==> src/rtl/cdm_pipe_mult.sv <==
// Pipelined carry-disregard approximate multiplier with valid/ready on both sides.
// Optional error statistics are enabled by defining CDM_ERR_STAT_EN.
module cdm_pipe_mult #(
  parameter int unsigned WIDTH       = 8,
  parameter int unsigned APPROX_COLS = 8,
  parameter int unsigned STAGES      = 2,
  parameter int unsigned ACC_W       = 32
) (
  input  logic                 clk,
  input  logic                 rst,
  input  logic                 in_valid,
  output logic                 in_ready,
  input  logic [WIDTH-1:0]     A,
  input  logic [WIDTH-1:0]     B,
  input  logic                 mode,
  output logic                 out_valid,
  input  logic                 out_ready,
  output logic [2*WIDTH-1:0]   R,
  output logic                 out_mode
`ifdef CDM_ERR_STAT_EN
  ,
  input  logic                 stat_clr,
  output logic [2*WIDTH-1:0]   err,
  output logic [ACC_W-1:0]     err_acc,
  output logic [2*WIDTH-1:0]   err_max,
  output logic [ACC_W-1:0]     n_txn
`endif
);

  localparam int unsigned PW = 2 * WIDTH;
  localparam int          W  = int'(WIDTH);
  localparam int          K  = int'(APPROX_COLS);

  if (STAGES < 1 || APPROX_COLS > 2 * WIDTH || ACC_W < 1) begin : g_param_check
    $error("cdm_pipe_mult: illegal parameter set");
  end

  // Low K columns are parity-only; everything at or above column K is summed exactly.
  function automatic logic [PW-1:0] cdm_mul(input logic [WIDTH-1:0] a,
                                            input logic [WIDTH-1:0] b);
    logic [PW-1:0] lo;
    logic [PW-1:0] hi;
    lo = '0;
    hi = '0;
    for (int i = 0; i < W; i++) begin
      for (int j = 0; j < W; j++) begin
        if (i + j < K) begin
          lo = lo ^ (PW'(a[i] & b[j]) << (i + j));
        end else begin
          hi = hi + (PW'(a[i] & b[j]) << (i + j - K));
        end
      end
    end
    return lo | (hi << K);
  endfunction

  logic adv;
  assign adv      = !out_valid || out_ready;
  assign in_ready = adv;

  // Operands as seen by the final (compute) stage.
  logic             f_vld;
  logic [WIDTH-1:0] f_a;
  logic [WIDTH-1:0] f_b;
  logic             f_mode;

  if (STAGES > 1) begin : g_op_pipe
    localparam int unsigned N = STAGES - 1;
    logic [N-1:0]     vld_q;
    logic [N-1:0]     mode_q;
    logic [WIDTH-1:0] a_q [N];
    logic [WIDTH-1:0] b_q [N];

    always_ff @(posedge clk or posedge rst) begin
      if (rst) begin
        vld_q  <= '0;
        mode_q <= '0;
        for (int i = 0; i < int'(N); i++) begin
          a_q[i] <= '0;
          b_q[i] <= '0;
        end
      end else if (adv) begin
        vld_q[0]  <= in_valid;
        mode_q[0] <= mode;
        a_q[0]    <= A;
        b_q[0]    <= B;
        for (int i = 1; i < int'(N); i++) begin
          vld_q[i]  <= vld_q[i-1];
          mode_q[i] <= mode_q[i-1];
          a_q[i]    <= a_q[i-1];
          b_q[i]    <= b_q[i-1];
        end
      end
    end

    assign f_vld  = vld_q[N-1];
    assign f_mode = mode_q[N-1];
    assign f_a    = a_q[N-1];
    assign f_b    = b_q[N-1];
  end else begin : g_no_op_pipe
    assign f_vld  = in_valid;
    assign f_mode = mode;
    assign f_a    = A;
    assign f_b    = B;
  end

  logic [PW-1:0] exact_d;
  logic [PW-1:0] res_d;

  always_comb begin
    exact_d = {{WIDTH{1'b0}}, f_a} * {{WIDTH{1'b0}}, f_b};
    res_d   = f_mode ? cdm_mul(f_a, f_b) : exact_d;
  end

  always_ff @(posedge clk or posedge rst) begin
    if (rst) begin
      out_valid <= 1'b0;
      R         <= '0;
      out_mode  <= 1'b0;
    end else if (adv) begin
      out_valid <= f_vld;
      if (f_vld) begin
        R        <= res_d;
        out_mode <= f_mode;
      end
    end
  end

`ifdef CDM_ERR_STAT_EN
  localparam int unsigned       SW       = ((ACC_W > PW) ? ACC_W : PW) + 1;
  localparam logic [ACC_W-1:0]  ACC_ONES = '1;

  logic              xfer;
  logic [SW-1:0]     acc_sum;
  logic [ACC_W-1:0]  err_acc_d;
  logic [PW-1:0]     err_max_d;
  logic [ACC_W-1:0]  n_txn_d;

  assign xfer = out_valid && out_ready;

  always_ff @(posedge clk or posedge rst) begin
    if (rst) begin
      err <= '0;
    end else if (adv && f_vld) begin
      err <= exact_d - res_d;
    end
  end

  always_comb begin
    acc_sum   = SW'(err_acc) + SW'(err);
    err_acc_d = err_acc;
    err_max_d = err_max;
    n_txn_d   = n_txn;
    if (stat_clr) begin
      err_acc_d = '0;
      err_max_d = '0;
      n_txn_d   = '0;
    end else if (xfer) begin
      err_acc_d = (acc_sum > SW'(ACC_ONES)) ? ACC_ONES : acc_sum[ACC_W-1:0];
      if (err > err_max) begin
        err_max_d = err;
      end
      if (n_txn != ACC_ONES) begin
        n_txn_d = n_txn + ACC_W'(1);
      end
    end
  end

  always_ff @(posedge clk or posedge rst) begin
    if (rst) begin
      err_acc <= '0;
      err_max <= '0;
      n_txn   <= '0;
    end else begin
      err_acc <= err_acc_d;
      err_max <= err_max_d;
      n_txn   <= n_txn_d;
    end
  end
`endif

endmodule

==> config.mk <==
export PLATFORM = ihp-sg13g2
export DESIGN_NAME = cdm_pipe_mult
export DESIGN_NICKNAME = d
export VERILOG_FILES = /design/src/rtl/cdm_pipe_mult.sv
export SDC_FILE = /design/constraint.sdc
export NUM_CORES = 1
export LEC_CHECK = 0
export ABC_AREA = 1
export BUFFER_PORTS_ARGS = -buffer_cell sg13g2_buf_2
export CAP_MARGIN = 20
export CORE_MARGIN = 25
export CORE_UTILIZATION = 45
export DETAILED_ROUTE_END_ITERATION = 8
export SLEW_MARGIN = 0
export SYNTH_ARGS = -nofsm -noshare
export SYNTH_HDL_FRONTEND = slang
export SYNTH_SLANG_ARGS = --single-unit
==> constraint.sdc <==
create_clock -name clk -period 3.3 [get_ports clk]
set_input_delay 0.165 -clock clk [delete_from_list [all_inputs] [get_ports clk]]
set_output_delay 0.165 -clock clk [all_outputs]
set_load 0.05 [all_outputs]
; Yosys cells after proc, flatten, opt, wreduce, memory -nomap -nowiden
; Index checks and enable logic that the tools add are counted.
[totals]
regBits = 36
inputBits = 21
output_inout_bits = 19
wordCells = 139
[classes]
bitwise_logic = 100
reduce_logical = 3
multipliers = 1
n_mux = 1
add_sub_neg = 27
[op_table]
columns = operator, n
row1 = adder 8 bit, 9
row2 = bitwise AND 1 bit, 64
row3 = XOR 8 x 6 -> 8 bit, 5
row4 = XOR 8 x 7 -> 8 bit, 5
row5 = XOR 8 bit, 5
row6 = XOR 16 bit, 2
row7 = XOR 8 x 5 -> 8 bit, 4
row8 = adder 8 x 3 -> 8 bit, 3
row9 = adder 8 x 4 -> 8 bit, 3
row10 = XOR 8 x 4 -> 8 bit, 3
row11 = adder 8 x 1 -> 8 bit, 2
row12 = adder 8 x 2 -> 8 bit, 2
row13 = multiplier 8 x 8 -> 16 bit, 1
row14 = 2-to-1 mux 16 bit, 1
row15 = OR 16 bit, 1
row16 = XOR 16 x 8 -> 16 bit, 1
row17 = XOR 8 x 3 -> 8 bit, 2
row18 = adder 7 x 2 -> 8 bit, 1
row19 = adder 8 x 5 -> 8 bit, 1
row20 = XOR 7 x 8 -> 8 bit, 1
row21 = XOR 8 x 2 -> 8 bit, 1
row22 = adder 6 x 1 -> 7 bit, 1
row23 = XOR 6 x 7 -> 7 bit, 1
row24 = adder 5 x 3 -> 6 bit, 1
row25 = other kinds (12), 12

; Logic depth before layout (Yosys ltp)
; Gate-level depths: netlist of the first run.
[logic_depth]
word_depth = 38
mapped_depth = 35
depth_no_buf = 34

; Worst setup path after synthesis of the first run
; OpenSTA, ideal clock, no wires.
[synth_path]
path_type = flip-flop to flip-flop
start = register g_op_pipe.a_q, in the netlist f_a[1]
end = register R[15]
t_arrival_ps = 2193
setup_time_ps = 118
synth_period_minus_slack_ps = 2311
path_stages_with_launch = 26
setup_slack_ps = 989
required_time_ps = 3182
path_buffers = 1
cell_sequence = dfrbpq_1 > buf_16 > nand2_2 > nor2_1 > xnor2_1 > xnor2_1 > xnor2_1 > xnor2_1 > xor2_1 > nor2b_1 > a21oi_2 > o21ai_1 > nand2_2 > nand2_2 > nand2_2 > nand2_2 > nand2_2 > nand3_1 > nand3_1 > nand2_2 > nand2_2 > nand2b_2 > nand2b_2 > o21ai_1 > nand2b_2 > nand2_2
[synth_via]
elab_chain_len = 30
elab_cells_between_ends = 31
classes_between = add/sub (27) / mul (1) / mux (1) / bitwise (2)
[synth_lines]
columns = item, line
row1 = from (decl), 71  ; logic [WIDTH-1:0] a_q [N];
row2 = "from (signal, indexed assignment)", 90  ; a_q[i] <= a_q[i-1];
row3 = bitwise AND 1 bit, 50  ; hi = hi + (PW'(a[i] & b[j]) << (i + j - K));
row4 = adder 1 x 1 -> 2 bit, 50
row5 = adder 2 x 2 -> 3 bit, 50
row6 = adder 3 x 1 -> 4 bit, 50
row7 = adder 4 x 2 -> 5 bit, 50
row8 = adder 5 x 3 -> 6 bit, 50
row9 = adder 6 x 1 -> 7 bit, 50
row10 = adder 7 x 2 -> 8 bit, 50
row11 = [6 not listed], --
row12 = adder 8 x 5 -> 8 bit, 50
row13 = adder 8 x 1 -> 8 bit, 50
row14 = adder 8 x 2 -> 8 bit, 50
row15 = adder 8 x 3 -> 8 bit, 50
row16 = adder 8 x 4 -> 8 bit, 50
row17 = adder 8 bit (9 in a row), 50
row18 = OR 16 bit, 54  ; return lo | (hi << K);
row19 = 2-to-1 mux 16 bit *, 112  ; res_d = f_mode ? cdm_mul(f_a, f_b) : exact_d;
row20 = to (signal assigned), 123  ; R <= res_d;
row21 = to (decl), 18  ; output logic [2*WIDTH-1:0] R,
; Every way passes the cells marked *; elsewhere a longest branch is shown, timed or not.
; A chain may end at the register's enable or synchronous reset.

; Worst setup path after layout of the first run
; Ends and elaborated chain as after synthesis.

==> results of run 1 <==
-- worst max-delay path: cells and delay by family (launching register included) --
| kind | cells | cell delay, ns |
|---|---|---|
| compound gates | 2 | 0.28 |
| buf+inv | 4 | 0.38 |
| flops | 1 | 0.25 |
| simple gates | 24 | 1.90 |
-- power groups by stage --
stage | registers, mW | clock network [mW] | logic [mW]
after global routing | 0.803 | 0.256 | 2.30
after detailed placement | 0.800 | 0 | 2.05
after global placement | 0.799 | 0 | 2.02
after CTS | 0.794 | 0.234 | 2.06
final | 0.792 | 0.223 | 2.05
after floorplan | 0.930 | 0 | 1.60
-- sequential cells by signal (all words and copies together), names as in the netlist --
register	count
f_a	8
out_mode	1
f_b	8
R	16
f_mode	1
f_vld	1
out_valid	1
-- logic make-up (layout without fill, tap and decap cells) --
group                  Yosys count  count (layout)  synth area share, %
AO/OA/AOI/OAI                  104             104                 12.4
AND/OR/NAND/NOR                311             311                 31.7
buffers and inverters          109             163                 11.5
flip-flops                      36              36                 21.8
multiplexers                    15              15                 3.39
XOR/XNOR                       107             107                 19.2
-- through the flow --
stage	setup WS (ns)	std cells
3_5_place_dp	0.401	723
3_3_place_gp	0.519	723
5_1_grt	0.0556	736
6_report	0.349	736
4_1_cts	0.366	736
2_1_floorplan	0.989	682
-- cells in the mapped netlist --
cell,n
sg13g2_inv_2,1
sg13g2_xnor2_1,65
sg13g2_a21o_1,4
sg13g2_nor2_1,58
sg13g2_buf_8,7
sg13g2_a21oi_1,44
sg13g2_buf_4,1
sg13g2_mux2_2,1
sg13g2_nand2b_1,19
sg13g2_nand3_1,40
sg13g2_nand3b_1,3
sg13g2_nand2b_2,3
sg13g2_buf_16,4
sg13g2_o21ai_1,35
sg13g2_mux2_1,14
sg13g2_inv_1,82
sg13g2_xor2_1,42
sg13g2_nor2b_1,13
sg13g2_a21oi_2,2
sg13g2_buf_1,9
sg13g2_nand2_1,133
sg13g2_a22oi_1,19
sg13g2_nor2_2,1
sg13g2_dfrbpq_1,36
sg13g2_nand2_2,30
sg13g2_and2_1,10
sg13g2_nor3_1,1
sg13g2_buf_2,5
-- worst max path at each step --
stage | start | endpoint | slack [ns] | cells after the start
after global routing | f_a[1]$_DFFE_PP0P_ | R[15]$_DFFE_PP0P_ | 0.06 | 30
final | f_a[1]$_DFFE_PP0P_ | R[15]$_DFFE_PP0P_ | 0.35 | 30
after floorplan | f_a[1]$_DFFE_PP0P_ | R[15]$_DFFE_PP0P_ | 0.99 | 25
after detailed placement | f_a[1]$_DFFE_PP0P_ | R[15]$_DFFE_PP0P_ | 0.40 | 30
after CTS | f_a[1]$_DFFE_PP0P_ | R[15]$_DFFE_PP0P_ | 0.37 | 30
after global placement | f_a[1]$_DFFE_PP0P_ | R[15]$_DFFE_PP0P_ | 0.52 | 30
-- layer usage --
layer	vias to the layer above	routed length (microns)
Metal3	100	6770
Metal2	1936	8230
Metal1	2278	-
Metal4	0	786
Metal5	-	0
-- area by class of cell --
class                      count  area [sq um]  area share (%)
multi-input combinational    537          5390            64.8
sequential                    36          1760            21.2
timing repair buffer          67           557            6.70
inverter                      83           454            5.45
clock buffer                   9           131            1.57
clock inverter                 4          21.8           0.262
==> results.md, run 1 <==
### Status
* **result of the run** finished, final reports clean

### Global route
* **global-route track usage on Metal4** 0.133%
* **first-pass GRT wire length** 25.5 mm
* **busiest grt layer** Metal2
* **Metal3 track demand over resource** 10.2%
* **maximum number of pins on one net before global-route repair** 9
* **initial antenna violation count** 0
* **grt ovf** 0
* **via count of the first global-routing pass** 4267
* **total global routing track utilization** 6.48%
* **GR Metal2 Demand/Resource** 16.2%

### Detailed routing
* **antenna-violating nets left** 0
* **drt initial violations** 179
* **overall via count from detail_route** 4314
* **residual DRC count** 0
* **via density per instance** 5.86
* **total routed wirelength** 15.8 mm
* **Routed WL per cell** 21.4 microns
* **Detailed Routing Iterations Pass 1** 4

### Worst setup path
* **slowest stage cell, crit path** sg13g2_dfrbpq_1
* **cell repeated most along the worst path** sg13g2_nand2_2
* **Crit Path Class** flop to flop
* **crit-path max cell delay** 0.25 ns
* **WP data required** 3.41 ns
* **reg2reg path depth** 30
* **type of element launching the critical path** flop
* **r2r endpoint** R[15]$_DFFE_PP0P_
* **type of element capturing the critical path** flop
* **R2R setup slack** 0.35 ns
* **worst reg2reg startpoint** f_a[1]$_DFFE_PP0P_
* **Worst Path Arrival** 3.06 ns
* **Max Fanout on Critical Path** 6

### Floorplanning
* **total I/O pin count** 40
* **count of inserted tapcells** 0
* **initial core utilization** 45.8%
* **Site Rows** 35
* **die area** 0.0338 sq mm
* **die extent in x** 184 microns
* **Core Footprint** 0.0177 sq mm
* **Chip Height** 184 microns

### Synth
* **number of warning messages in the yosys log** 1
* **count of mapped cells out of synthesis** 682
* **register bit total from synthesis** 36
* **top post-synthesis cells by area** sg13g2_dfrbpq_1 22%, sg13g2_nand2_1 12%, sg13g2_xnor2_1 12%, sg13g2_xor2_1 7.5%, sg13g2_inv_1 5.5%
* **net count after synthesis** 703
* **post-synthesis sequential area ratio** 21.8%
* **Distinct cells, synth** 28
* **largest area contributor in the netlist** sg13g2_dfrbpq_1
* **combined area of all synthesized cells** 0.00808 sq mm
* **post-synth top area share** 21.8%
* **syn_area_per_cell** 11.8 sq um

### Timing
* **worst hold margin** 0.116 ns
* **Total Negative Setup Slacks** 0 ns
* **maximum clock rate** 0.339 GHz
* **Layout Skew** 0.0144 ns
* **Slew HR** 89.5%
* **pins over their fanout limit** 0
* **final number of hold-violating endpoints** 0
* **Max Transition Viols Final** 0
* **final critical-path share of the clock period** 89.4%
* **final critical delay including setup and external delays** 2.95 ns
* **transition at the pin with the smallest max-transition slack** 0.263 ns
* **setup repair after global routing missed its margin** no
* **# setup viols final** 0

### Cells and area
* **number of nets in the layout** 755
* **utilization after layout** 47.1%
* **number of antenna cells inserted** 0
* **leading cell type in the layout, fill and taps excluded** sg13g2_nand2_1
* **final standard cell area without fillers** 0.00832 sq mm
* **highest-count cells in the layout ignoring fill and taps** 133 x sg13g2_nand2_1, 86 x sg13g2_inv_1, 65 x sg13g2_xnor2_1, 58 x sg13g2_nor2_1, 44 x sg13g2_a21oi_1
* **number of fillers in the final layout** 1119
* **share of final-layout standard cells stronger than drive strength 1** 11.7%
* **post-synthesis to final-layout area growth** 2.94%

### Clock tree
* **CTS tree** built
* **maximum root-to-sink buffer count** 2
* **sink count of the clock tree** 36
* **hold bufs inserted after CTS** 0
* **number of buffers added for setup after CTS** 0
* **total number of H-tree levels** 3
* **clock buffer count from CTS** 9
* **clock root buffer** sg13g2_buf_4
* **worst skew pair latency** 0.23 ns
* **post-CTS clock slew at the launch and capture registers of the worst setup and hold paths** 0.05 ns
* **Post-CTS Resized** 0

### Power
* **Int Power** 1.67 mW
* **total power of the final layout** 3.07 mW
* **net load switching power** 1.39 mW
* **Combinational Power Share** 66.9%
* **register share of total power** 25.8%
* **Clock Power Share** 7.3%
* **peak supply drop** 5.77 mV
* **switching part of the total power** 45.4%
* **Static Leak** 617 nW
* **power density relative to cell area** 369 mW/mm^2

### Place
* **cell area after placement** 0.00816 sq mm
* **detailed placement HPWL** 13.2 mm
* **number of port buffers** 39
* **final weighted congestion in routability-driven placement** 0.512

### Worst hold path
* **number of instances on the worst hold path** 3
* **path class of the lowest-slack min-delay path** input port to flop
* **startpoint of the tightest hold check path** B[1]
* **Hold Path Sink** f_b[1]$_DFFE_PP0P_

### Run
* **max-cap violation count** 0

Note: power is estimated with default switching activity, not from simulation.
==> inputs of run 2 (changes only) <==
ABC_AREA = default   (was 1)
==> run 2 against run 1 <==
Compared with the run above:
- clock skew decreased by 0.010 ns
- maximum frequency increased by 6.0%
- non-clock buffer count rose by 20
- flip-flop and latch count is the same
- global-route usage is 0.45 points higher
- critical path depth is 14 lower
- final cell count up 8.3%
- critical endpoint is now R[14]$_DFFE_PP0P_
- largest power group unchanged
==> results.md, run 2 <==
### Status
* **result of the run** finished, final reports clean, unchanged

### Timing
* **pins over their fanout limit** 0, unchanged
* **transition at the pin with the smallest max-transition slack** 0.386 ns, was 0.263 ns
* **Slew HR** 84.6%, was 89.5%
* **Max Transition Viols Final** 0, unchanged
* **setup repair after global routing missed its margin** no, unchanged
* **Total Negative Setup Slacks** 0 ns, unchanged
* **# setup viols final** 0, unchanged
* **Layout Skew** 0.00391 ns, was 0.0144 ns
* **final number of hold-violating endpoints** 0, unchanged
* **maximum clock rate** 0.359 GHz, was 0.339 GHz
* **final critical delay including setup and external delays** 2.78 ns, was 2.95 ns
* **final critical-path share of the clock period** 84.3%, was 89.4%

### Power
* **register share of total power** 26.3%, was 25.8%
* **switching part of the total power** 44.0%, was 45.4%
* **power density relative to cell area** 322 mW/mm^2, was 369 mW/mm^2
* **net load switching power** 1.34 mW, was 1.39 mW
* **Static Leak** 641 nW, was 617 nW
* **Int Power** 1.70 mW, was 1.67 mW
* **total power of the final layout** 3.04 mW, was 3.07 mW
* **peak supply drop** 5.69 mV, was 5.77 mV
* **Clock Power Share** 11.4%, was 7.3%
* **Combinational Power Share** 62.3%, was 66.9%

### Cells and area
* **number of antenna cells inserted** 0, unchanged
* **highest-count cells in the layout ignoring fill and taps** 124 x sg13g2_nand2_1, 81 x sg13g2_xnor2_1, 80 x sg13g2_o21ai_1, 56 x sg13g2_a21oi_1, 54 x sg13g2_nor2_1, was 133 x sg13g2_nand2_1, 86 x sg13g2_inv_1, 65 x sg13g2_xnor2_1, 58 x sg13g2_nor2_1, 44 x sg13g2_a21oi_1
* **Largest register FFs** 16, unchanged
* **leading cell type in the layout, fill and taps excluded** sg13g2_nand2_1, unchanged
* **largest register by flop count** R, unchanged
* **post-synthesis to final-layout area growth** 4.83%, was 2.94%
* **share of final-layout standard cells stronger than drive strength 1** 7.40%, was 11.7%
* **number of nets in the layout** 816, was 755

### Clock tree
* **post-CTS clock slew at the launch and capture registers of the worst setup and hold paths** 0.03 ns, was 0.05 ns
* **hold bufs inserted after CTS** 0, unchanged
* **sink count of the clock tree** 36, unchanged
* **clock root buffer** sg13g2_buf_8, was sg13g2_buf_4
* **maximum root-to-sink buffer count** 2, unchanged
* **CTS tree** built, unchanged
* **number of buffers added for setup after CTS** 0, unchanged
* **worst skew pair latency** 0.17 ns, was 0.23 ns
* **total number of H-tree levels** 3, unchanged
* **Post-CTS Resized** 0, unchanged
* **clock buffer count from CTS** 9, unchanged

### Synth
* **top post-synthesis cells by area** sg13g2_dfrbpq_1 20%, sg13g2_xnor2_1 13%, sg13g2_nand2_1 10%, sg13g2_o21ai_1 8.1%, sg13g2_xor2_1 7.1%, was sg13g2_dfrbpq_1 22%, sg13g2_nand2_1 12%, sg13g2_xnor2_1 12%, sg13g2_xor2_1 7.5%, sg13g2_inv_1 5.5%
* **count of mapped cells out of synthesis** 751, was 682
* **Distinct cells, synth** 31, was 28
* **syn_area_per_cell** 12.0 sq um, was 11.8 sq um
* **combined area of all synthesized cells** 0.00899 sq mm, was 0.00808 sq mm
* **mux share of post-synthesis cell area** 3.88%, was 3.39%
* **number of warning messages in the yosys log** 1, unchanged
* **largest area contributor in the netlist** sg13g2_dfrbpq_1, unchanged
* **dominant combinational cell family by area after synthesis** simple AND/OR/NAND/NOR gates, unchanged
* **post-synth top area share** 19.6%, was 21.8%
* **post-synthesis sequential area ratio** 19.6%, was 21.8%
* **XOR/XNOR share of the synthesized area** 20.2%, was 19.2%
* **net count after synthesis** 772, was 703
* **area fraction in and, or, nand and nor cells after synthesis** 27.7%, was 31.7%
* **compound-gate portion of the synthesized area** 21.3%, was 12.4%
* **ys flop type** sg13g2_dfrbpq_1, unchanged
* **most common cell in the synthesized netlist** sg13g2_nand2_1, unchanged
* **register bit total from synthesis** 36, unchanged
* **top cells by instance count after synthesis** 124 x sg13g2_nand2_1, 81 x sg13g2_xnor2_1, 80 x sg13g2_o21ai_1, 56 x sg13g2_a21oi_1, 54 x sg13g2_nor2_1, was 133 x sg13g2_nand2_1, 82 x sg13g2_inv_1, 65 x sg13g2_xnor2_1, 58 x sg13g2_nor2_1, 44 x sg13g2_a21oi_1

### Worst hold path
* **path class of the lowest-slack min-delay path** input port to flop, unchanged

### Worst setup path
* **worst-path cell chain** buf_1 -> buf_1 -> nand4_1 -> o21ai_1 -> xor2_1 -> nand2_1 -> mux2_2 -> a21o_2 -> nand2_2 -> xnor2_1 -> a221oi_1 -> or3_1 -> a21oi_2 -> a221oi_1 -> xnor2_1 -> o21ai_1
* **type of element launching the critical path** flop, unchanged
* **Max Fanout on Critical Path** 8, was 6
* **slowest stage cell, crit path** sg13g2_dfrbpq_1, unchanged
* **Worst Path Arrival** 2.83 ns, was 3.06 ns
* **type of element capturing the critical path** flop, unchanged
* **Crit Path Class** flop to flop, unchanged
* **WP data required** 3.35 ns, was 3.41 ns
* **crit-path max cell delay** 0.27 ns, was 0.25 ns

### Floorplanning
* **count of inserted tapcells** 0, unchanged
* **die area** 0.0366 sq mm, was 0.0338 sq mm
* **die extent in x** 191 microns, was 184 microns
* **Chip Height** 191 microns, was 184 microns
* **initial core utilization** 47.0%, was 45.8%
* **Site Rows** 36, was 35
* **Core Footprint** 0.0191 sq mm, was 0.0177 sq mm
* **total I/O pin count** 40, unchanged

### Global route
* **first-pass GRT wire length** 30.1 mm, was 25.5 mm
* **initial antenna violation count** 0, unchanged
* **total global routing track utilization** 6.93%, was 6.48%
* **maximum number of pins on one net before global-route repair** 9, unchanged
* **grt ovf** 0, unchanged
* **via count of the first global-routing pass** 4978, was 4267

### Detailed routing
* **via density per instance** 6.24, was 5.86
* **residual DRC count** 0, unchanged
* **overall via count from detail_route** 4973, was 4314
* **total routed wirelength** 18.6 mm, was 15.8 mm
* **Routed WL per cell** 23.3 microns, was 21.4 microns
* **drt initial violations** 205, was 179
* **Detailed Routing Iterations Pass 1** 4, unchanged
* **antenna-violating nets left** 0, unchanged

### Place
* **final weighted congestion in routability-driven placement** 0.485, was 0.512
* **number of port buffers** 39, unchanged
* **detailed placement HPWL** 15.4 mm, was 13.2 mm

### Run
* **max-cap violation count** 0, unchanged

run 2: cell types whose count changed in the layout (fill, tap and decap cells not counted), sizes merged, moves of 13 or more:
cell,before,now
a21o,4,24
xnor2,65,81
inv,87,31
nand3,40,18
buf,76,96
o21ai,35,80
nand2,163,128
nor3,1,14
run 2: worst paths after layout:
path                                    startpoint                 end  slack (ns)  depth (start not counted)
min in group asynchronous                      rst   R[14]$_DFFE_PP0P_        0.35                          2
max in group asynchronous                      rst  f_a[5]$_DFFE_PP0P_        2.27                          5
worst min-delay path                          A[2]  f_a[2]$_DFFE_PP0P_        0.15                          3
worst max register to register  f_b[4]$_DFFE_PP0P_   R[14]$_DFFE_PP0P_        0.52                         16
worst max-delay path            f_b[4]$_DFFE_PP0P_   R[14]$_DFFE_PP0P_        0.52                         16
worst min register to register    R[6]$_DFFE_PP0P_    R[6]$_DFFE_PP0P_        0.28                          2
run 2: layer usage:
layer / wire length (microns) / up-vias / part of all wire (%) / track usage [%]
Metal1: - / 2634 / - / -
Metal5: 111 / - / 0.60 / 0
Metal3: 8860 / 105 / 48 / 11.7
Metal2: 9080 / 2230 / 49 / 16.4
Metal4: 527 / 4 / 2.8 / 0.0244
run 2: final cells by class:
type	instances	area, sq um
Inverter	27	147
Sequential cell	36	1760
Fill cell	1200	9720
Clock inverter	4	21.8
Multi-Input combinational cell	634	6570
Clock buffer	9	212
Timing Repair Buffer	87	704
run 2: logic make-up after synthesis:
family	count (synthesis)
AO/OA/AOI/OAI	191
flip-flops	36
AND/OR/NAND/NOR	299
buffers and inverters	81
multiplexers	19
XOR/XNOR	125
run 2: critical path, delay by kind of cell, from the launching register on:
family | cells | cell delay (ns)
AOI/OAI and AO/OA | 6 | 0.94
xor gates and xnor gates | 3 | 0.45
buffers and inverters | 2 | 0.40
DFF | 1 | 0.27
muxes | 1 | 0.16
and+or+nand+nor | 4 | 0.46
run 2: power by group through the flow:
stage               Clock, mW  Sequential, mW  Combinational [mW]
finish                  0.346           0.798                1.89
global route            0.378           0.812                2.09
CTS                     0.357           0.801                1.89
detailed placement          0           0.805                1.88
global placement            0           0.803                1.84
floorplan                   0           0.920                1.42
run 2: stage by stage:
stage	setup slack (ns)	cells	instance area, sq um	utilization (%)	hold WS (ns)
after floorplan	0.973	751	8990	-	0.261
after global placement	0.608	784	9190	48.0	0.272
after detailed placement	0.526	784	9190	48.0	0.275
after CTS	0.510	797	9420	49.2	0.141
after global routing	0.276	797	9420	49.2	0.144
final	0.516	797	9420	49.2	0.154
==> inputs of run 3 (changes only) <==
ABC_AREA = 1   (was default)
clock period = 2.7 ns   (was 3.3 ns; I/O delays follow)
==> run 3 against run 2 <==
Compared with the run above:
- combinational power increased by 49%
- critical path type unchanged
- maximum frequency rose by 6.0%
- design area down 3.8%
- largest power group unchanged
- register-to-register slack worse by 0.44 ns
- sequential power is 23% higher
- count of clock-buffer cells in the layout is the same
- final cell count rose by 1.9%
- total power up 34%
- clock skew increased by 0.0085 ns
- non-clock buffer count is 56 higher
- die area decreased by 7.5%
- flip-flop and latch count unchanged
==> results.md, run 3 (same netlist as run 1, synthesis figures left out) <==
### Timing
* **Max Transition Viols Final** 0, unchanged
* **setup repair after global routing missed its margin** yes, was no
* **final critical-path share of the clock period** 97.2%, was 84.3%
* **final number of hold-violating endpoints** 0, unchanged
* **Total Negative Setup Slacks** 0 ns, unchanged
* **pins over their fanout limit** 0, unchanged
* **Layout Skew** 0.0124 ns, was 0.00391 ns
* **maximum clock rate** 0.381 GHz, was 0.359 GHz
* **# setup viols final** 0, unchanged
* **Slew HR** 90.7%, was 84.6%
* **final setup slack of the worst path** 0.0749 ns, was 0.516 ns
* **transition at the pin with the smallest max-transition slack** 0.233 ns, was 0.386 ns
* **final critical delay including setup and external delays** 2.63 ns, was 2.78 ns

### Global route
* **total global routing track utilization** 6.42%, was 6.93%
* **initial antenna violation count** 0, unchanged
* **first-pass GRT wire length** 25.7 mm, was 30.1 mm
* **maximum number of pins on one net before global-route repair** 9, unchanged
* **grt ovf** 0, unchanged
* **via count of the first global-routing pass** 4361, was 4978

### Worst setup path
* **WP data required** 2.81 ns, was 3.35 ns
* **cell family with the largest share of critical-path delay** simple AND/OR/NAND/NOR gates, was compound AO/OA/AOI/OAI gates
* **type of element capturing the critical path** flop, unchanged
* **critical path buffer and inverter count** 4, was 2
* **slowest stage cell, crit path** sg13g2_dfrbpq_2, was sg13g2_dfrbpq_1
* **Max Fanout on Critical Path** 7, was 8
* **cell repeated most along the worst path** sg13g2_nand2_2
* **Crit Path Class** flop to flop, unchanged
* **Worst Path Arrival** 2.73 ns, was 2.83 ns
* **type of element launching the critical path** flop, unchanged
* **crit-path max cell delay** 0.24 ns, was 0.27 ns

### Worst hold path
* **path class of the lowest-slack min-delay path** input port to flop, unchanged

### Clock tree
* **total number of H-tree levels** 3, unchanged
* **maximum root-to-sink buffer count** 2, unchanged
* **hold bufs inserted after CTS** 0, unchanged
* **CTS tree** built, unchanged
* **post-CTS clock slew at the launch and capture registers of the worst setup and hold paths** 0.05 ns, was 0.03 ns
* **clock root buffer** sg13g2_buf_4, was sg13g2_buf_8
* **worst skew pair latency** 0.23 ns, was 0.17 ns
* **clock buffer count from CTS** 9, unchanged
* **sink count of the clock tree** 36, unchanged

### Cells and area
* **share of final-layout standard cells stronger than drive strength 1** 17.2%, was 7.40%
* **number of nets in the layout** 831, was 816
* **post-synthesis to final-layout area growth** 12.2%, was 4.83%
* **Largest register FFs** 16, unchanged
* **largest register by flop count** R, unchanged
* **number of antenna cells inserted** 0, unchanged
* **leading cell type in the layout, fill and taps excluded** sg13g2_nand2_1, unchanged
* **number of fillers in the final layout** 1111, was 1200
* **final standard cell area without fillers** 0.00906 sq mm, was 0.00942 sq mm
* **highest-count cells in the layout ignoring fill and taps** 113 x sg13g2_nand2_1, 91 x sg13g2_buf_1, 84 x sg13g2_inv_1, 65 x sg13g2_xnor2_1, 55 x sg13g2_nor2_1, was 124 x sg13g2_nand2_1, 81 x sg13g2_xnor2_1, 80 x sg13g2_o21ai_1, 56 x sg13g2_a21oi_1, 54 x sg13g2_nor2_1

### Floorplanning
* **total I/O pin count** 40, unchanged
* **Core Footprint** 0.0177 sq mm, was 0.0191 sq mm
* **Site Rows** 35, was 36
* **die area** 0.0338 sq mm, was 0.0366 sq mm
* **count of inserted tapcells** 0, unchanged
* **die extent in x** 184 microns, was 191 microns
* **Chip Height** 184 microns, was 191 microns
* **initial core utilization** 45.8%, was 47.0%

### Detailed routing
* **Metal4 WL post-DR** 602 microns, was 527 microns
* **overall via count from detail_route** 4595, was 4973
* **residual DRC count** 0, unchanged
* **total Metal3 wirelength after detailed routing** 6.81 mm, was 8.86 mm
* **drt initial violations** 216, was 205
* **Detailed Routing Iterations Pass 1** 4, unchanged
* **via density per instance** 5.66, was 6.24
* **Routed Metal2 length** 9.38 mm, was 9.08 mm
* **antenna-violating nets left** 0, unchanged
* **total routed wirelength** 16.8 mm, was 18.6 mm
* **Routed WL per cell** 20.7 microns, was 23.3 microns

### Place
* **detailed placement HPWL** 13.3 mm, was 15.4 mm
* **cell area after placement** 0.00823 sq mm, was 0.00919 sq mm
* **final weighted congestion in routability-driven placement** 0.486, was 0.485
* **placement-stage worst setup slack** -0.0822 ns, was 0.526 ns
* **number of port buffers** 39, unchanged

### Power
* **peak supply drop** 11.8 mV, was 5.69 mV
* **power density relative to cell area** 448 mW/mm^2, was 322 mW/mm^2
* **Static Leak** 574 nW, was 641 nW
* **total power of the final layout** 4.06 mW, was 3.04 mW

### Status
* **result of the run** finished, final reports clean, unchanged

### Run
* **max-cap violation count** 0, unchanged

## run 3: changes by cell type in the layout (fill, tap and decap cells not counted), moves of 16 or more
cell            before  now
sg13g2_inv_1        31   84
sg13g2_nand3_1      18   40
sg13g2_nand2_2       4   50
sg13g2_a21o_1       23    4
sg13g2_o21ai_1      80   35
sg13g2_xnor2_1      81   65
sg13g2_buf_1        47   91
## run 3: stage by stage
stage	utilization [%]	std cells	hold slack [ns]
after global placement	46.6	732	0.276
final	51.3	812	0.0902
after CTS	47.5	745	0.0754
after global routing	51.3	812	0.0573
after floorplan	-	682	0.249
after detailed placement	46.6	732	0.281
## run 3: path summary, 6_finish.rpt
path	cells past startpoint	endpoint	from	slack, ns
min reg2reg	2	out_valid$_DFFE_PP0P_	f_vld$_DFFE_PP0P_	0.29
max	30	R[15]$_DFFE_PP0P_	f_a[1]$_DFFE_PP0P_	0.07
min in group asynchronous	2	R[9]$_DFFE_PP0P_	rst	0.16
max in group asynchronous	4	f_a[7]$_DFFE_PP0P_	rst	1.97
max reg2reg	30	R[15]$_DFFE_PP0P_	f_a[1]$_DFFE_PP0P_	0.07
min	2	f_b[2]$_DFFE_PP0P_	B[2]	0.09
## run 3: layer usage
metal	part of all wire [%]	GRT usage, %
Metal4	3.6	0
Metal3	41	9.75
Metal5	0	0
Metal2	56	16.7
## run 3: worst register-to-register path: cells and delay by family (launching register included)
kind,cells,stage delay [ns]
simple gates,23,1.53
buf+inv,4,0.35
compound gates,3,0.35
flops,1,0.24
## run 3: cell type report
cell class,instances,area (sq um),area share (%)
clock buffer,9,131,1.44
inverter,83,457,5.05
multi-input combinational,537,5480,60.5
clock inverter,4,21.8,0.240
sequential,36,1790,19.7
timing repair buffer,143,1180,13.0
## run 3: power breakdown
part | switching, mW | internal, mW
clock | 0.143 | 0.127
sequential | 0.0701 | 0.913
combinational | 1.61 | 1.20
total | 1.82 | 2.24
## run 3: repair_timing
item	4_1_cts	5_1_grt
pin swaps	0	57
resized for setup	3	49
setup buffers	0	67
endpoints found under the setup margin	3	6
